===== src/rtl/inst_fetch_ctrl_if.sv =====
// Handshake bundle between the fetch controller, instruction memory, decode and execute.
// The controller side takes the master modport; the environment side takes slave.
interface inst_fetch_ctrl_if;
    logic [31:0] pc_in;
    logic        pc_in_valid;
    logic        pc_in_ready;

    logic [31:0] imem_araddr;
    logic        imem_arvalid;
    logic        imem_arready;

    logic [31:0] imem_rdata;
    logic [1:0]  imem_rresp;
    logic        imem_rvalid;
    logic        imem_rready;

    logic [31:0] inst;
    logic [31:0] inst_pc;
    logic        inst_valid;
    logic        inst_ready;

    modport master (
        input  pc_in, pc_in_valid, imem_arready, imem_rdata, imem_rresp, imem_rvalid, inst_ready,
        output pc_in_ready, imem_araddr, imem_arvalid, imem_rready, inst, inst_pc, inst_valid
    );

    modport slave (
        output pc_in, pc_in_valid, imem_arready, imem_rdata, imem_rresp, imem_rvalid, inst_ready,
        input  pc_in_ready, imem_araddr, imem_arvalid, imem_rready, inst, inst_pc, inst_valid
    );
endinterface


===== src/rtl/inst_fetch_ctrl.sv =====
// Single-issue instruction-fetch controller: one memory read per instruction, one
// instruction in flight, terminal FAULT on misaligned PC, bus error or memory timeout.
//
//   state   | meaning
//   --------+-----------------------------------------------------------
//   BOOT    | first cycle after reset, no outputs asserted
//   REQ     | imem_arvalid high with araddr = pc_q, waiting for arready
//   WAIT_R  | imem_rready high, timeout counter running
//   OUT     | inst_valid high, waiting for decode
//   WAIT_PC | pc_in_ready high, waiting for next PC from execute
//   FAULT   | terminal until reset, cause in fault_cause
module inst_fetch_ctrl #(
    parameter logic [31:0] RESET_PC = 32'h8000_0000,
    parameter int          TIMEOUT  = 256,
    parameter int          CNT_W    = 32
) (
    input  logic                 clk,
    input  logic                 rst,
    inst_fetch_ctrl_if.master    bus,
    output logic                 fetch_fault,
    output logic [1:0]           fault_cause,
    output logic [CNT_W-1:0]     fetch_cnt
);

    typedef enum logic [2:0] {
        BOOT    = 3'd0,
        REQ     = 3'd1,
        WAIT_R  = 3'd2,
        OUT     = 3'd3,
        WAIT_PC = 3'd4,
        FAULT   = 3'd5
    } state_t;

    localparam logic [1:0]  CAUSE_MISALIGN = 2'b01;
    localparam logic [1:0]  CAUSE_BUS_ERR  = 2'b10;
    localparam logic [1:0]  CAUSE_TIMEOUT  = 2'b11;
    localparam logic [15:0] TO_LAST        = 16'(TIMEOUT - 1);

    state_t      state;
    logic [31:0] pc_q;
    logic [31:0] inst_q;
    logic [15:0] to_cnt;

    always_ff @(posedge clk) begin
        if (rst) begin
            state       <= BOOT;
            pc_q        <= RESET_PC;
            inst_q      <= '0;
            fetch_cnt   <= '0;
            fault_cause <= 2'b00;
            to_cnt      <= '0;
        end else begin
            unique case (state)
                BOOT: state <= REQ;
                REQ: begin
                    if (bus.imem_arready) begin
                        to_cnt <= '0;
                        state  <= WAIT_R;
                    end
                end
                WAIT_R: begin
                    // A response in the final cycle beats the timeout.
                    if (bus.imem_rvalid) begin
                        if (bus.imem_rresp == 2'b00) begin
                            inst_q <= bus.imem_rdata;
                            state  <= OUT;
                        end else begin
                            fault_cause <= CAUSE_BUS_ERR;
                            state       <= FAULT;
                        end
                    end else if (to_cnt == TO_LAST) begin
                        fault_cause <= CAUSE_TIMEOUT;
                        state       <= FAULT;
                    end else begin
                        to_cnt <= to_cnt + 16'd1;
                    end
                end
                OUT: begin
                    if (bus.inst_ready) begin
                        fetch_cnt <= fetch_cnt + CNT_W'(1);
                        state     <= WAIT_PC;
                    end
                end
                WAIT_PC: begin
                    // pc_q takes the new PC even when misaligned so FAULT reports it.
                    if (bus.pc_in_valid) begin
                        pc_q <= bus.pc_in;
                        if (bus.pc_in[1:0] != 2'b00) begin
                            fault_cause <= CAUSE_MISALIGN;
                            state       <= FAULT;
                        end else begin
                            state <= REQ;
                        end
                    end
                end
                FAULT: state <= FAULT;
                default: state <= BOOT;
            endcase
        end
    end

    assign bus.imem_arvalid = (state == REQ);
    assign bus.imem_rready  = (state == WAIT_R);
    assign bus.inst_valid   = (state == OUT);
    assign bus.pc_in_ready  = (state == WAIT_PC);
    assign fetch_fault      = (state == FAULT);

    assign bus.imem_araddr  = pc_q;
    assign bus.inst_pc      = pc_q;
    assign bus.inst         = inst_q;

endmodule


===== src/flat_wrapper.sv =====
// flat-port wrapper written by rule: the top's interface ports become plain ports
module inst_fetch_ctrl_flat 
#(
    parameter logic [31:0] RESET_PC = 32'h8000_0000,
    parameter int          TIMEOUT  = 256,
    parameter int          CNT_W    = 32
)
  (clk, rst, fetch_fault, fault_cause, fetch_cnt, bus_pc_in, bus_pc_in_valid, bus_imem_arready, bus_imem_rdata, bus_imem_rresp, bus_imem_rvalid, bus_inst_ready, bus_pc_in_ready, bus_imem_araddr, bus_imem_arvalid, bus_imem_rready, bus_inst, bus_inst_pc, bus_inst_valid);
  inst_fetch_ctrl_if bus_i ();
  input  logic clk;
  input  logic rst;
  output logic fetch_fault;
  output logic [1:0] fault_cause;
  output logic [CNT_W-1:0] fetch_cnt;
  input wire logic [$bits(bus_i.pc_in)-1:0] bus_pc_in;
  input wire logic [$bits(bus_i.pc_in_valid)-1:0] bus_pc_in_valid;
  input wire logic [$bits(bus_i.imem_arready)-1:0] bus_imem_arready;
  input wire logic [$bits(bus_i.imem_rdata)-1:0] bus_imem_rdata;
  input wire logic [$bits(bus_i.imem_rresp)-1:0] bus_imem_rresp;
  input wire logic [$bits(bus_i.imem_rvalid)-1:0] bus_imem_rvalid;
  input wire logic [$bits(bus_i.inst_ready)-1:0] bus_inst_ready;
  output wire logic [$bits(bus_i.pc_in_ready)-1:0] bus_pc_in_ready;
  output wire logic [$bits(bus_i.imem_araddr)-1:0] bus_imem_araddr;
  output wire logic [$bits(bus_i.imem_arvalid)-1:0] bus_imem_arvalid;
  output wire logic [$bits(bus_i.imem_rready)-1:0] bus_imem_rready;
  output wire logic [$bits(bus_i.inst)-1:0] bus_inst;
  output wire logic [$bits(bus_i.inst_pc)-1:0] bus_inst_pc;
  output wire logic [$bits(bus_i.inst_valid)-1:0] bus_inst_valid;
  assign bus_i.pc_in = bus_pc_in;
  assign bus_i.pc_in_valid = bus_pc_in_valid;
  assign bus_i.imem_arready = bus_imem_arready;
  assign bus_i.imem_rdata = bus_imem_rdata;
  assign bus_i.imem_rresp = bus_imem_rresp;
  assign bus_i.imem_rvalid = bus_imem_rvalid;
  assign bus_i.inst_ready = bus_inst_ready;
  assign bus_pc_in_ready = bus_i.pc_in_ready;
  assign bus_imem_araddr = bus_i.imem_araddr;
  assign bus_imem_arvalid = bus_i.imem_arvalid;
  assign bus_imem_rready = bus_i.imem_rready;
  assign bus_inst = bus_i.inst;
  assign bus_inst_pc = bus_i.inst_pc;
  assign bus_inst_valid = bus_i.inst_valid;
  inst_fetch_ctrl #(.RESET_PC(RESET_PC), .TIMEOUT(TIMEOUT), .CNT_W(CNT_W)) u_core (.clk(clk), .rst(rst), .bus(bus_i), .fetch_fault(fetch_fault), .fault_cause(fault_cause), .fetch_cnt(fetch_cnt));
endmodule

===== config.mk =====
export PLATFORM = ihp-sg13g2
export DESIGN_NAME = inst_fetch_ctrl_flat
export DESIGN_NICKNAME = d
export VERILOG_FILES = /design/src/rtl/inst_fetch_ctrl_if.sv /design/src/rtl/inst_fetch_ctrl.sv /design/src/flat_wrapper.sv
export SDC_FILE = /design/constraint.sdc
export NUM_CORES = 1
export LEC_CHECK = 0
export BUFFER_PORTS_ARGS = -buffer_cell sg13g2_buf_4
export CORE_UTILIZATION = 25
export DETAILED_ROUTE_END_ITERATION = 6
export HOLD_SLACK_MARGIN = 0.15
export MAX_ROUTING_LAYER = Metal4
export PLACE_DENSITY = 0.49
export SYNTH_ARGS = -nofsm -noshare
export SYNTH_HDL_FRONTEND = slang
export SYNTH_SLANG_ARGS = --single-unit

===== constraint.sdc =====
create_clock -name clk -period 1.25 [get_ports clk]
set_input_delay 0.0625 -clock clk [delete_from_list [all_inputs] [get_ports clk]]
set_output_delay 0.0625 -clock clk [all_outputs]
set_load 0.005 [all_outputs]

===== ihp-sg13g2_excerpts/config.mk =====
# Some lines of ihp-sg13g2/config.mk
# The design's config.mk overrides what is set with ?=.
export DONT_USE_CELLS += \
sg13g2_lgcp_1 \
sg13g2_sighold \
sg13g2_slgcp_1 \
sg13g2_dfrbp_2
export CORE_MARGIN ?= 17.5
export PLACE_DENSITY ?= 0.65
export MIN_ROUTING_LAYER    ?= Metal2
export MAX_ROUTING_LAYER    ?= Metal5

===== ihp-sg13g2_excerpts/tech.lef =====
# Some lines of ihp-sg13g2/lef/sg13g2_tech.lef
LAYER Metal2
  TYPE ROUTING ;
  DIRECTION VERTICAL ;
  PITCH 0.48 ;
  WIDTH 0.20 ;
END Metal2
LAYER Metal3
  TYPE ROUTING ;
  DIRECTION HORIZONTAL ;
  PITCH 0.42 ;
  WIDTH 0.20 ;
END Metal3
LAYER Metal4
  TYPE ROUTING ;
  DIRECTION VERTICAL ;
  PITCH 0.48 ;
  WIDTH 0.20 ;
END Metal4
LAYER Metal5
  TYPE ROUTING ;
  DIRECTION HORIZONTAL ;
  PITCH 0.42 ;
  WIDTH 0.20 ;
END Metal5
# Some lines of ihp-sg13g2/lef/sg13g2_stdcell.lef
SITE CoreSite
  CLASS CORE ;
  SIZE 0.48 BY 3.78 ;
END CoreSite

===== ihp-sg13g2_excerpts/setRC.tcl =====
# Some lines of ihp-sg13g2/setRC.tcl
# kohm/um and pF/um, for estimates until the routed wires are extracted.
set_layer_rc -layer Metal2 -resistance 2.53519E-03 -capacitance 1.69121E-04
set_layer_rc -layer Metal3 -resistance 1.54329E-03 -capacitance 1.82832E-04
set_layer_rc -layer Metal4 -resistance 6.31424E-04 -capacitance 1.66454E-04
set_layer_rc -layer Metal5 -resistance 6.84051E-04 -capacitance 8.57431E-05
set_wire_rc -signal -resistance 2.07259E-03 -capacitance 1.73072E-04
set_wire_rc -clock -resistance 2.48603E-03 -capacitance 1.44812E-04

===== ihp-sg13g2_excerpts/cells.lib =====
/* Parts of the Liberty data used for synthesis and timing (excerpt, values as in the source). It
   holds, for a selection of cell families, the type with the most total area after synthesis (run
   1). It also covers part of the worst setup path after layout (run 1). Delay tables are given for
   some arcs of that path, cut to the rows and columns near its slews and loads. Where several
   tables fit an arc's edges, the slowest sets its delay; tables that set no delay on this path are
   left out. The other tables are samples, cut to their first index points. Everything else is left
   out. */
/* ihp-sg13g2/lib/sg13g2_stdcell_typ_1p20V_25C.lib */
library (sg13g2_stdcell_typ_1p20V_25C) {
  delay_model : table_lookup;
  capacitive_load_unit (1,pf);
  leakage_power_unit : "1pW";
  time_unit : "1ns";
  voltage_unit : "1V";
  input_threshold_pct_fall : 50;
  input_threshold_pct_rise : 50;
  nom_temperature : 25;
  nom_voltage : 1.2;
  output_threshold_pct_fall : 50;
  output_threshold_pct_rise : 50;
  slew_lower_threshold_pct_fall : 20;
  slew_lower_threshold_pct_rise : 20;
  slew_upper_threshold_pct_fall : 80;
  slew_upper_threshold_pct_rise : 80;
  operating_conditions (sg13g2_stdcell_typ_1p20V_25C) {
    process : 1;
    temperature : 25;
    voltage : 1.2;
  }
  power_lut_template (POWER_7x7ds1) {
    variable_1 : input_transition_time;
    variable_2 : total_output_net_capacitance;
  }
  lu_table_template (TIMING_DELAY_7x7ds1) {
    variable_1 : input_net_transition;
    variable_2 : total_output_net_capacitance;
  }
  power_lut_template (passive_POWER_7x1ds1) {
    variable_1 : input_transition_time;
  }
  cell (sg13g2_a21oi_1) {
    area : 9.072;
    cell_leakage_power : 114.477;
    pin (Y) {
      direction : "output";
      function : "!((A1*A2)+B1)";
    }
    pin (A1) {
      direction : "input";
      capacitance : 0.00301392;
      rise_capacitance : 0.00298592;
      fall_capacitance : 0.00304192;
    }
    pin (A2) {
      direction : "input";
      capacitance : 0.00304949;
      rise_capacitance : 0.00309582;
      fall_capacitance : 0.00300316;
    }
    pin (B1) {
      direction : "input";
      capacitance : 0.00287829;
      rise_capacitance : 0.0029488;
      fall_capacitance : 0.00280779;
    }
  }
  cell (sg13g2_buf_2) {
    area : 9.072;
    pin (X) {
      direction : "output";
      function : "A";
      timing () {
        related_pin : "A";
        timing_sense : positive_unate;
        timing_type : combinational;
        cell_rise (TIMING_DELAY_7x7ds1) {
          index_1 ("0.0186, 0.0966, 0.174");
          index_2 ("0.001, 0.0468");
          values ( \
            "0.0560683, 0.126202", \
            "0.0935084, 0.164723", \
            "0.117733, 0.190429" \
          );
        }
      }
    }
    pin (A) {
      direction : "input";
      capacitance : 0.00261926;
      rise_capacitance : 0.002663;
      fall_capacitance : 0.00257552;
    }
  }
  cell (sg13g2_buf_8) {
    area : 23.5872;
    pin (X) {
      direction : "output";
      function : "A";
      timing () {
        related_pin : "A";
        timing_sense : positive_unate;
        timing_type : combinational;
        cell_rise (TIMING_DELAY_7x7ds1) {
          index_1 ("0.0186, 0.0966, 0.174");
          index_2 ("0.001, 0.1872, 0.312");
          values ( \
            "0.0558704, 0.128711, 0.172578", \
            "0.0936785, 0.167695, 0.211413", \
            "0.118276, 0.194256, 0.23788" \
          );
        }
      }
    }
    pin (A) {
      direction : "input";
      capacitance : 0.00856578;
      rise_capacitance : 0.00870885;
      fall_capacitance : 0.00842272;
    }
  }
  cell (sg13g2_dfrbpq_1) {
    area : 48.9888;
    cell_leakage_power : 510.516;
    pin (Q) {
      direction : "output";
      function : "IQ";
    }
    pin (CLK) {
      direction : "input";
      capacitance : 0.00276968;
      rise_capacitance : 0.00296935;
      fall_capacitance : 0.00253673;
      internal_power () {
        rise_power (passive_POWER_7x1ds1) {
          index_1 ("0.0186, 0.0966, 0.174");
          values ( \
            "0.0110468, 0.0106605, 0.0106869" \
          );
        }
      }
    }
    pin (D) {
      direction : "input";
      capacitance : 0.00141962;
      rise_capacitance : 0.00140953;
      fall_capacitance : 0.00142972;
    }
    pin (RESET_B) {
      direction : "input";
      capacitance : 0.00508666;
      rise_capacitance : 0.00509659;
      fall_capacitance : 0.00507838;
    }
    ff (IQ,IQN) {
      clear : "RESET_B'";
      clocked_on : "CLK";
      next_state : "D";
    }
  }
  cell (sg13g2_dfrbpq_2) {
    area : 50.8032;
    pin (Q) {
      direction : "output";
      function : "IQ";
      timing () {
        related_pin : "CLK";
        timing_sense : non_unate;
        timing_type : rising_edge;
        cell_fall (TIMING_DELAY_7x7ds1) {
          index_1 ("0.0186, 0.0966");
          index_2 ("0.001, 0.0468, 0.078");
          values ( \
            "0.166796, 0.229169, 0.264228", \
            "0.204373, 0.266674, 0.301771" \
          );
        }
      }
    }
    pin (CLK) {
      direction : "input";
      capacitance : 0.00277906;
      rise_capacitance : 0.00297907;
      fall_capacitance : 0.00254571;
    }
    pin (D) {
      direction : "input";
      capacitance : 0.00142328;
      rise_capacitance : 0.00141333;
      fall_capacitance : 0.00143324;
    }
    pin (RESET_B) {
      direction : "input";
      capacitance : 0.00513072;
      rise_capacitance : 0.00514108;
      fall_capacitance : 0.00512209;
    }
    ff (IQ,IQN) {
      clear : "RESET_B'";
      clocked_on : "CLK";
      next_state : "D";
    }
  }
  cell (sg13g2_nand2_1) {
    area : 7.2576;
    cell_leakage_power : 81.2456;
    pin (Y) {
      direction : "output";
      function : "!(A*B)";
      internal_power () {
        related_pin : "B";
        rise_power (POWER_7x7ds1) {
          index_1 ("0.0186, 0.0966");
          index_2 ("0.001, 0.0234");
          values ( \
            "0.00191815, 0.00206323", \
            "0.00176814, 0.00192937" \
          );
        }
      }
    }
    pin (A) {
      direction : "input";
      capacitance : 0.00288593;
      rise_capacitance : 0.00292764;
      fall_capacitance : 0.00284422;
    }
    pin (B) {
      direction : "input";
      capacitance : 0.00297812;
      rise_capacitance : 0.00309603;
      fall_capacitance : 0.0028602;
    }
  }
  cell (sg13g2_nand4_1) {
    area : 10.8864;
    pin (Y) {
      direction : "output";
      function : "!(A*B*C*D)";
      timing () {
        related_pin : "B";
        timing_sense : negative_unate;
        timing_type : combinational;
        cell_fall (TIMING_DELAY_7x7ds1) {
          index_1 ("0.0186, 0.0966");
          index_2 ("0.001, 0.0234, 0.039");
          values ( \
            "0.0712232, 0.249198, 0.371532", \
            "0.0971045, 0.281225, 0.404159" \
          );
        }
      }
    }
    pin (A) {
      direction : "input";
      capacitance : 0.00287103;
      rise_capacitance : 0.00290247;
      fall_capacitance : 0.00283958;
    }
    pin (B) {
      direction : "input";
      capacitance : 0.00301034;
      rise_capacitance : 0.00310698;
      fall_capacitance : 0.00291369;
    }
    pin (C) {
      direction : "input";
      capacitance : 0.00302907;
      rise_capacitance : 0.00313842;
      fall_capacitance : 0.00291972;
    }
    pin (D) {
      direction : "input";
      capacitance : 0.00299934;
      rise_capacitance : 0.00312127;
      fall_capacitance : 0.00287742;
    }
  }
  cell (sg13g2_nor2_1) {
    area : 7.2576;
    pin (Y) {
      direction : "output";
      function : "!(A+B)";
      timing () {
        related_pin : "B";
        timing_sense : negative_unate;
        timing_type : combinational;
        cell_rise (TIMING_DELAY_7x7ds1) {
          index_1 ("0.0186, 0.0966, 0.174");
          index_2 ("0.001, 0.0234");
          values ( \
            "0.0354437, 0.167884", \
            "0.0583183, 0.203188", \
            "0.0706742, 0.236449" \
          );
        }
      }
    }
    pin (A) {
      direction : "input";
      capacitance : 0.00304068;
      rise_capacitance : 0.00301218;
      fall_capacitance : 0.00306918;
    }
    pin (B) {
      direction : "input";
      capacitance : 0.00291906;
      rise_capacitance : 0.00299277;
      fall_capacitance : 0.00284534;
    }
  }
  cell (sg13g2_nor3_2) {
    area : 16.3296;
    pin (Y) {
      direction : "output";
      function : "!(A+B+C)";
      timing () {
        related_pin : "B";
        timing_sense : negative_unate;
        timing_type : combinational;
        cell_rise (TIMING_DELAY_7x7ds1) {
          index_1 ("0.0966, 0.174");
          index_2 ("0.001, 0.0468");
          values ( \
            "0.0892436, 0.298488", \
            "0.103805, 0.324675" \
          );
        }
      }
    }
    pin (A) {
      direction : "input";
      capacitance : 0.00575969;
      rise_capacitance : 0.00569391;
      fall_capacitance : 0.00582547;
    }
    pin (B) {
      direction : "input";
      capacitance : 0.0057518;
      rise_capacitance : 0.00575015;
      fall_capacitance : 0.00575344;
    }
    pin (C) {
      direction : "input";
      capacitance : 0.00557185;
      rise_capacitance : 0.00574315;
      fall_capacitance : 0.00540054;
    }
  }
  cell (sg13g2_xor2_1) {
    area : 14.5152;
    pin (X) {
      direction : "output";
      function : "(A^B)";
      timing () {
        related_pin : "A";
        timing_sense : positive_unate;
        timing_type : combinational;
        when : "!B";
        cell_fall (TIMING_DELAY_7x7ds1) {
          index_1 ("0.0966, 0.174, 0.3294");
          index_2 ("0.001, 0.0234");
          values ( \
            "0.116582, 0.179129", \
            "0.136023, 0.200303", \
            "0.163493, 0.231387" \
          );
        }
      }
    }
    pin (A) {
      direction : "input";
      capacitance : 0.00574527;
      rise_capacitance : 0.00581365;
      fall_capacitance : 0.00567688;
    }
    pin (B) {
      direction : "input";
      capacitance : 0.00513561;
      rise_capacitance : 0.00521677;
      fall_capacitance : 0.00505445;
    }
  }
}

# == Word level (Yosys, flattened, before mapping) ==
# Cells that the tools add are included.
# totals
regBits,117
wordCells,51
# op_classes
eq_ne,14
n_reduce_logical,11
n_addsub,2
muxes,18
# ops
op,n
$mux W16,3
$add A32 B1 Y32 const B,1
$pmux W16 S2,1
$mux W3,7
$pmux W3 S6,1
$add A16 B1 Y16 const B,1
$eq A16 B8 Y1 const B,1
$mux W2,5
$ne A2 B2 Y1 const B,5
$reduce_and A4 Y1,2
$eq A3 B2 Y1 const B,2
$eq A3 B3 Y1 const B,2
$reduce_bool A2 Y1,3
$reduce_and A5 Y1,1
$pmux W2 S2,1
$reduce_and A2 Y1,2
$eq A3 B1 Y1 const B,1
$logic_not A3 Y1,1
$ne A3 B2 Y1 const B,1
$ne A3 B3 Y1 const B,1
$reduce_and A3 Y1,1
$logic_not A2 Y1,1
$ne A2 B1 Y1 const B,1

# == Depth between registers and ports, before layout ==
# Gate-level depths: netlist (run 1).
# depth
depth_word,4
depth_mapped,9

# == Least setup slack after synthesis (run 1) ==
# Ideal clock, no wire load.
# synth_path
path_type,register to register
startpoint,reg u_core.fetch_cnt[14]
endpoint,reg u_core.fetch_cnt[30]
t_required_ns,1.124
stages_incl_launch_ff,9
n_path_buf,3
t_arrival_ns,1.087
path_slack_ns,0.036
setup_time_ns,0.126
cell_sequence,dfrbpq_1 > and2_1 > buf_1 > and3_1 > buf_1 > nand4_1 > buf_4 > or4_1 > a21oi_1
# synth_between
elab_chain_len,1
# synth_lines
item,line_no,text
start: declaration,inst_fetch_ctrl.sv:22,output logic [CNT_W-1:0] fetch_cnt
start signal: assignment,inst_fetch_ctrl.sv:80,fetch_cnt <= fetch_cnt + CNT_W'(1);
$add A32 B1 Y32,inst_fetch_ctrl.sv:80,
# No other way between the ends.
# A chain may end at the register's enable or synchronous reset.

# == Final worst setup path (run 1) ==
# layout_path
startpoint,reg u_core.state[2]
endpoint,reg u_core.fetch_cnt[17]
# layout_between
elab_chain_len,2
# layout_lines
item,line_no,text
start: declaration,inst_fetch_ctrl.sv:39,state_t state;
start signal: assignment,inst_fetch_ctrl.sv:46,state <= BOOT;
start signal: assignment,inst_fetch_ctrl.sv:54,BOOT: state <= REQ;
start signal: assignment,inst_fetch_ctrl.sv:58,state <= WAIT_R;
$eq A3 B2 Y1,inst_fetch_ctrl.sv:53,unique case (state)
$reduce_and A2 Y1 (no line),n/a,
# No other way between the ends.

# == Cells and area after synthesis (run 1), for the excerpt's cell types ==
# synth_cells_by_type
cell,n,total_area_um2
dfrbpq_1,117,5731.7
nand2_1,145,1052.4
a21oi_1,82,743.9
xor2_1,29,420.9
nor2_1,42,304.8
nand4_1,19,206.8
buf_2,8,72.6
buf_8,1,23.6
nor3_2,1,16.3
types not in the excerpt (23),185,1696.4
all cells,629,10269.4

# == Cell delays on the worst setup path of the routed design (run 1) ==
# Extracted parasitics: loads include the wires, and delays are computed at the effective capacitance, not at the whole load.
# layout_launch
path_type,register to register
launch_clk_at_ns,0.3618
# layout_path_arcs
cell,arc,edge_in_out,wire_delay_in_ns,in_slew_ns,fanout,output_load_pF,arc_delay_ns,t_out_ns
dfrbpq_2,CLK -> Q,rise -> fall,0.0000,0.0226,4,0.0162,0.1893,0.5511
nand3b_1,A_N -> Y,fall -> fall,0.0002,0.0376,2,0.0143,0.1657,0.7170
nor3_2,B -> Y,fall -> rise,0.0002,0.1406,2,0.0152,0.1641,0.8813
buf_2,A -> X,rise -> rise,0.0003,0.1387,1,0.0093,0.1197,1.0014
buf_8,A -> X,rise -> rise,0.0000,0.0351,8,0.0493,0.0826,1.0841
buf_8,A -> X,rise -> rise,0.0001,0.0370,8,0.0313,0.0766,1.1608
nand4_1,B -> Y,rise -> fall,0.0002,0.0289,1,0.0060,0.1144,1.2754
xor2_1,A -> X,fall -> fall,0.0000,0.1108,1,0.0038,0.1279,1.4034
nor2_1,B -> Y,fall -> rise,0.0000,0.0516,1,0.0017,0.0493,1.4527
# layout_capture
t_arrival_ns,1.4527
t_required_ns,1.4923
path_slack_ns,0.0396

==> out/qor.yml, run 1 <==
power_and_ir_drop:
  switching_share: 0.180
  p_leak_uw: 1.58
  vdd_drop_max_uv: 10400
  power_frac_clock: 0.447
  switching_power_uw: 2150
  power_density_nw_per_um2: 682
  total_power_uw: 11900
  p_int_uw: 9790
  sequentialPowerShare: 0.449
  power_frac_comb: 0.104
sta:
  fin_crit_sh: 0.968
  tightest_slew_ns: 0.250
  hold_viol_final: 0
  drv_fanout: 1
  hold_slack_ns: 0.245
  fin_crit_ns: 1.21
  finClkSkew_ns: 0.00414
  max_clock_freq_mhz: 826
  finalSetupViolCount: 0
  timing.final.max_slew_violations: 0
  rsz0062_at_grt: "true"
  relSlewSlack: 0.900
cts:
  clk_pin_slew_ns: 0.02
  clock_path_buffers: 3
  cts_tree: "built"
  cts-root-buf: "buf_8"
  cts_buffers: 49
  clock_latency_ns: 0.37
  cts_max_level: 5
  cts_sinks: 117
routing:
  wl_per_cell_um: 23.3
  drc: 0
  drt_first_pass_iters: 4
  avgViaCountPerCell: 4.79
  final_antenna_net_count: 0
  wl_metal2_um: 14600
  num_vias: 5455
  wl_metal4_um: 119
  routed_wl_um: 26500
  routed.top_layer: "Metal4"
  drt_iter0_drc: 215
  metal3_length_um: 11800
finish:
  n_antenna_cell: 0
  fin_nets: 1203
  instances_no_fill: 1140
  regArea_um2: 5740
  layout_common_cells: "buf_4 (211), nand2_1 (145), tiehi (117)"
  drive_gt1_frac: 0.272
  final_common_cell: "buf_4"
  multi_input_area_um2: 3960
  fillers: 2455
  syn_to_final_growth_pct: 70.6
floorplanning:
  die_w_um: 238
  initial_core_util: 0.254
  dieHeight_um: 238
  dieArea_um2: 56500
  ios: 207
  rows: 53
  tap_cells: 0
  core_um2: 40500
critical_path:
  cp.arrival_ns: 1.45
  critical_path_required_ns: 1.49
  crit_path_end_kind: "flip-flop"
  start_kind: "flip-flop"
  crit_fanout: 8
  critPathKind: "flip-flop to flip-flop"
synth:
  synth_cells: 629
  yosys_warnings: 1
  yosysUniqueCellTypes: 32
  syn_area_per_cell_um2: 16.3
  ys_seq_elements: 117
  seq_area_frac_synth: 0.558
  synth_top_flop_cell: "dfrbpq_1"
  netlist_area_um2: 10300
global_routing:
  overflow: 0
  grt_pass1_vias: 6044
  grt_use_total: 0.0863
  grt_pass1_wl_um: 41200
  grt_max_degree: 17
  antenna_found_initial: 0
outcome:
  violations: "max-fanout violations"
  status: "finished with violations"
worst_hold_path:
  hold_class: "input pin to flip-flop"
place:
  gp_congestion: 0.701
  dp_hpwl_um: 20500
  place.port_buffers: 206
  dp.cells: 992
job:
  maxCapViolCount: 0
==> cell usage after synthesis, types with 2 or more instances <==
master / instances / share of area
and2_1: 13 / 0.011
nand3_1: 21 / 0.019
or3_1: 9 / 0.011
nor2b_1: 5 / 0.0044
nand2_1: 145 / 0.10
a21oi_1: 82 / 0.072
buf_4: 3 / 0.0042
and3_1: 3 / 0.0037
buf_1: 61 / 0.043
a22oi_1: 3 / 0.0032
nor4_1: 8 / 0.0085
dfrbpq_1: 117 / 0.56
buf_2: 8 / 0.0071
inv_1: 13 / 0.0069
nand2b_1: 3 / 0.0027
nand3b_1: 2 / 0.0025
or2_1: 2 / 0.0018
xnor2_1: 6 / 0.0085
nor2_1: 42 / 0.030
o21ai_1: 16 / 0.014
nor3_1: 7 / 0.0062
nand4_1: 19 / 0.020
and4_1: 4 / 0.0057
xor2_1: 29 / 0.041
==> final timing paths <==
kind	startpoint	end	slack, ns	cells after the start
setup / recovery	u_core.state[2]	u_core.fetch_cnt[17]	0.04	8
hold / removal	bus_imem_rdata[18]	u_core.bus.inst[18]	0.24	4
setup reg to reg	u_core.state[2]	u_core.fetch_cnt[17]	0.04	8
hold reg to reg	u_core.bus.inst[5]	u_core.bus.inst[5]	0.30	2
==> timing repair <==
| item | CTS | global route |
|---|---|---|
| pin swaps | 1 | 14 |
| endpoints found under the hold margin | 95 | 0 |
| setup buffers | 1 | 16 |
| endpoints found under the setup margin | 1 | 91 |
| gates resized for setup | 0 | 33 |
| hold buffers | 71 | 0 |
==> worst max-delay path, stage by stage, from the launching register on <==
cell      delay [ns]
dfrbpq_2        0.19
nand3b_1        0.17
nor3_2          0.16
buf_2           0.12
buf_8           0.08
buf_8           0.08
nand4_1         0.11
xor2_1          0.13
nor2_1          0.05
==> logic make-up after synthesis <==
family	Yosys count	share of synthesized area
AOI/OAI and AO/OA	103	0.0924
xor gates and xnor gates	35	0.0495
buffers and inverters	86	0.0636
DFF	117	0.558
muxes	1	0.00177
other	1	0.000707
and+or+nand+nor	286	0.234
==> layer usage <==
metal,track usage,vias up
Metal5,-,-
Metal4,0,0
Metal3,0.102,31
Metal2,0.152,2362
Metal1,-,3062
==> state kept, by name (all words and copies together) (netlist names) <==
name and cells:
u_core.state 3, u_core.to_cnt 16, u_core.fault_cause 2, u_core.bus.inst 32, u_core.fetch_cnt 32, u_core.bus.imem_araddr 32
==> power groups by stage <==
stage	Clock, uW	Combinational (uW)	Sequential (uW)
3_5_place_dp	0	1050	5410
6_report	5340	1240	5370
2_1_floorplan	0	511	5370
3_3_place_gp	0	1060	5400
5_1_grt	5680	1380	5380
4_1_cts	5460	1210	5370
==> metrics by stage <==
step	util	instance area [um2]	setup WS [ns]	TNS, ns
after floorplan	-	11100	0.0362	0
after global placement	0.359	14500	0.0191	0
after detailed placement	0.359	14500	0.000258	0
after CTS	0.426	17200	0.00688	0
after global routing	0.433	17500	-0.0649	-0.412
final	0.433	17500	0.0396	0
==> area by class of cell <==
| type | instances | share of cell area |
|---|---|---|
| clock inverter | 11 | 0.00342 |
| inverter | 13 | 0.00425 |
| sequential | 117 | 0.327 |
| tie | 117 | 0.0485 |
| multi-input combinational | 425 | 0.226 |
| clock buffer | 49 | 0.0858 |
| timing repair buffer | 408 | 0.305 |
Power figures use the tool's default switching activity.
==> run 2, diff against run 1 <==
--- a/config.mk
+++ b/config.mk
@@ -6,6 +6,7 @@
 export NUM_CORES = 1
 export LEC_CHECK = 0
 export BUFFER_PORTS_ARGS = -buffer_cell sg13g2_buf_4
+export CORE_MARGIN = 20
 export CORE_UTILIZATION = 25
 export DETAILED_ROUTE_END_ITERATION = 6
 export HOLD_SLACK_MARGIN = 0.15
==> run 2 against run 1 <==
Effect of this change: the run still ends with max-fanout violations unresolved; cell area rose by 0.21%; via count fell by 0.55%; largest cell class unchanged; critical path type unchanged; count of clock-buffer cells in the layout did not move; wire length rose by 2.7%; cell count fell by 0.18%; global-route usage fell by 0.16 points; utilization rose by 0.92 points; sequential power barely moved.
==> out/qor.yml, run 2 (synthesized netlist as in run 1, its figures left out) <==
outcome:
  status: "finished with violations"
  violations: "max-fanout violations"
routing:
  final_antenna_net_count: 0
  routed_wl_um: 27200
  drt_first_pass_iters: 4
  wl_per_cell_um: 23.9
  avgViaCountPerCell: 4.77
  num_vias: 5425
  drt_iter0_drc: 156
  drc: 0
sta:
  max_clock_freq_mhz: 820
  finClkSkew_ns: 0.0155
  drv_fanout: 1
  hold_slack_ns: 0.245
  fin_crit_sh: 0.976
  relSlewSlack: 0.904
  rsz0062_at_grt: "true"
  tightest_slew_ns: 0.240
  worst_slack_ns: 0.0305
  fin_crit_ns: 1.22
  timing.final.max_slew_violations: 0
  hold_viol_final: 0
  tns_ns: 0
  finalSetupViolCount: 0
critical_path:
  cpMaxStageDelayCell: "dfrbpq_2"
  critical_path_required_ns: 1.49
  critPathKind: "flip-flop to flip-flop"
  ff2ff_setup_slack_ns: 0.03
  cp_slowest_stage_delay_ns: 0.18
  crit_fanout: 8
  path_common_cell: "buf_4"
  crit_chain: "nand3b_1, buf_4, nor3_2, buf_8, nand4_1, buf_4, or4_1, a21oi_2"
  start_kind: "flip-flop"
  cp.arrival_ns: 1.46
  crit_path_end_kind: "flip-flop"
power_and_ir_drop:
  total_power_uw: 12000
  switching_power_uw: 2190
  sequentialPowerShare: 0.446
  p_leak_uw: 1.53
  power_frac_comb: 0.109
  power_density_nw_per_um2: 684
  switching_share: 0.182
  power_frac_clock: 0.445
  p_int_uw: 9830
  vdd_drop_max_uv: 13100
cts:
  cts_buffers: 49
  clock_path_buffers: 3
  cts_tree: "built"
  clock_latency_ns: 0.37
  clk_pin_slew_ns: 0.03
  cts-root-buf: "buf_8"
  cts_max_level: 5
  cts_sinks: 117
floorplanning:
  die_w_um: 243
  tap_cells: 0
  rows: 52
  ios: 207
  initial_core_util: 0.259
  dieHeight_um: 243
  dieArea_um2: 58900
  core_um2: 39700
global_routing:
  grt_use_total: 0.0847
  antenna_found_initial: 0
  grt_max_degree: 17
  grt_pass1_wl_um: 41400
  grt_pass1_vias: 5981
  overflow: 0
place:
  gp_congestion: 0.685
  dp_hpwl_um: 20800
  place.port_buffers: 206
  dp.cells: 987
  dp_slack_ns: -0.0506
finish:
  n_antenna_cell: 0
  syn_to_final_growth_pct: 71.0
  layout_common_cells: "buf_4 (210), nand2_1 (144), tiehi (117)"
  fillers: 2410
  final_common_cell: "buf_4"
  instances_no_fill: 1138
  drive_gt1_frac: 0.276
  fin_nets: 1201
worst_hold_path:
  hold_class: "input pin to flip-flop"
job:
  maxCapViolCount: 0
[run 2: per-stage QoR]
stage / util / cell area [um2]
final: 0.442 / 17600
after global routing: 0.442 / 17600
after CTS: 0.437 / 17400
after detailed placement: 0.365 / 14500
after global placement: 0.365 / 14500
after floorplan: - / 11100
[run 2: critical path: cells and delay by family, from the launching register on]
family / cells / cell delay (ns)
and+or+nand+nor: 4 / 0.50
buffers and inverters: 3 / 0.35
DFF: 1 / 0.18
AOI/OAI and AO/OA: 1 / 0.07
[run 2: power groups by stage]
stage          clock network, uW  registers (uW)  logic (uW)
6_report                    5350            5360        1310
5_1_grt                     5650            5370        1450
4_1_cts                     5440            5350        1280
3_5_place_dp                   0            5390        1080
3_3_place_gp                   0            5390        1080
2_1_floorplan                  0            5370         511
[run 2: final timing paths]
kind,start,end,cells after the start
max,u_core.state[2],u_core.fetch_cnt[30],8
min,bus_imem_rdata[17],u_core.bus.inst[17],4
max reg2reg,u_core.state[2],u_core.fetch_cnt[30],8
min reg2reg,u_core.bus.inst[14],u_core.bus.inst[14],2
[run 2: repair_timing]
action,CTS,global route
setup buffers,12,9
hold buffers,71,0
endpoints found under the setup margin,17,105
hold endpoints to repair,87,0
pin swaps,9,12
gates resized for setup,10,26
[run 2: cell type report]
class | instances | area (um2) | share of cell area
tie | 117 | 849 | 0.0484
clock inverter | 11 | 59.9 | 0.00341
clock buffer | 49 | 1500 | 0.0857
sequential | 117 | 5740 | 0.327
inverter | 13 | 72.6 | 0.00413
multi-input combinational | 425 | 3950 | 0.225
timing repair buffer | 406 | 5380 | 0.307
[run 2: metal layers]
layer	track usage	share of wire	routed length, um
Metal5	-	0	0
Metal4	0.000223	0.0026	71
Metal3	0.103	0.46	12600
Metal2	0.146	0.53	14600
==> run 3, diff against run 2 <==
--- a/config.mk
+++ b/config.mk
@@ -12,6 +12,7 @@
 export HOLD_SLACK_MARGIN = 0.15
 export MAX_ROUTING_LAYER = Metal4
 export PLACE_DENSITY = 0.49
+export SETUP_SLACK_MARGIN = 0.15
 export SYNTH_ARGS = -nofsm -noshare
 export SYNTH_HDL_FRONTEND = slang
 export SYNTH_SLANG_ARGS = --single-unit
==> run 3 against run 2 <==
Effect of this change: the flow still finishes with violations (max-fanout violations); flip-flop and latch count unchanged; die area is the same; utilization rose by 5.4 points; cell count is 3.1% higher; first-iteration DRC count increased by 41%; power up 6.0%.
==> out/qor.yml, run 3 (synthesized netlist as in run 1, its figures left out) <==
outcome:
  status: "finished with violations"
  violations: "max-fanout violations"
cts:
  clock_latency_ns: 0.37
  cts_sinks: 117
  cts-root-buf: "buf_8"
  cts_tree: "built"
  clock_path_buffers: 3
  cts_buffers: 49
  clk_pin_slew_ns: 0.02
  cts_max_level: 5
sta:
  max_clock_freq_mhz: 807
  rsz0062_at_grt: "true"
  timing.final.max_slew_violations: 0
  relSlewSlack: 0.896
  worst_slack_ns: 0.0109
  tightest_slew_ns: 0.262
  drv_fanout: 1
  finalSetupViolCount: 0
  hold_viol_final: 0
  fin_crit_sh: 0.991
  finClkSkew_ns: 0.00478
  fin_crit_ns: 1.24
global_routing:
  antenna_found_initial: 0
  grt_pass1_wl_um: 42400
  grt_pass1_vias: 6052
  grt_max_degree: 17
  grt_use_total: 0.0876
  overflow: 0
power_and_ir_drop:
  power_density_nw_per_um2: 646
  p_leak_uw: 1.44
  vdd_drop_max_uv: 13500
routing:
  final_antenna_net_count: 0
  routed_wl_um: 29400
  wl_metal2_um: 16500
  wl_per_cell_um: 25.0
  metal3_length_um: 12700
  num_vias: 5714
  avgViaCountPerCell: 4.87
  drt_first_pass_iters: 4
  wl_metal4_um: 125
  drc: 0
  drt_iter0_drc: 220
place:
  gp_congestion: 0.636
  place.port_buffers: 206
  dp.cells: 985
  placed_cell_area_um2: 14500
  dp_hpwl_um: 21600
  dp_slack_ns: -0.0124
floorplanning:
  ios: 207
  core_um2: 39700
  rows: 52
  initial_core_util: 0.259
  dieHeight_um: 243
  dieArea_um2: 58900
  die_w_um: 243
  tap_cells: 0
finish:
  n_antenna_cell: 0
  multi_input_area_um2: 4810
  fin_util: 0.496
  instances_no_fill: 1173
  fin_nets: 1234
  fillers: 2260
  finish.instance_area_um2: 19700
  drive_gt1_frac: 0.473
  syn_to_final_growth_pct: 91.9
  regArea_um2: 5770
  final_common_cell: "buf_4"
  layout_common_cells: "buf_4 (205), nand2_2 (120), tiehi (117)"
critical_path:
  start_kind: "flip-flop"
  critPathKind: "flip-flop to flip-flop"
  cp_top_family: "simple AND/OR/NAND/NOR gates"
  cpMaxStageDelayCell: "dfrbpq_2"
  critPathBufInv: 3
  crit_path_end_kind: "flip-flop"
  cp_slowest_stage_delay_ns: 0.19
  crit_fanout: 6
  critical_path_required_ns: 1.49
  crit_chain: "nand3b_1, buf_4, nor3_2, buf_2, nand3_1, buf_1, o21ai_1, a21oi_2"
  cp.arrival_ns: 1.48
worst_hold_path:
  hold_class: "input pin to flip-flop"
job:
  maxCapViolCount: 0
[run 3: repair_timing]
item,in CTS,in global routing
setup endpoints to repair,114,118
endpoints found under the hold margin,88,0
gates resized for setup,93,233
hold buffers,71,0
setup buffers,36,19
pin swaps,51,117
[run 3: stage by stage]
step           power (uW)  hold WS (ns)  setup TNS, ns
2_1_floorplan        5890         0.168              0
4_1_cts             12300         0.208              0
3_5_place_dp         6480         0.235        -0.0166
5_1_grt             13200         0.203         -0.845
3_3_place_gp         6480         0.231       -0.00734
6_report            12700         0.248              0
[run 3: final timing paths]
kind	depth (start not counted)	start	endpoint	slack (ns)
max	8	u_core.state[2]	u_core.fetch_cnt[30]	0.01
min	4	bus_imem_rdata[26]	u_core.bus.inst[26]	0.25
max reg2reg	8	u_core.state[2]	u_core.fetch_cnt[30]	0.01
min reg2reg	2	u_core.bus.inst[26]	u_core.bus.inst[26]	0.30
[run 3: routing by layer]
metal | GRT usage | share of wire
Metal2 | 0.156 | 0.56
Metal3 | 0.103 | 0.43
Metal5 | - | 0
Metal4 | 0 | 0.0043
[run 3: layout make-up]
type,count,area share
timing repair buffer,439,0.336
clock buffer,51,0.0771
inverter,13,0.00451
multi-input combinational,425,0.244
tie,117,0.0431
clock inverter,11,0.00304
sequential,117,0.293
[run 3: tightest hold or removal path: stages]
cell           delay [ns]
dlygate4sd3_1        0.36
buf_4                0.08
nand2_2              0.03
a21oi_2              0.04
[run 3: report_power, final]
part           internal (uW)  switching (uW)
clock network           3830            1550
logic                   1190             778
registers               5300            91.2
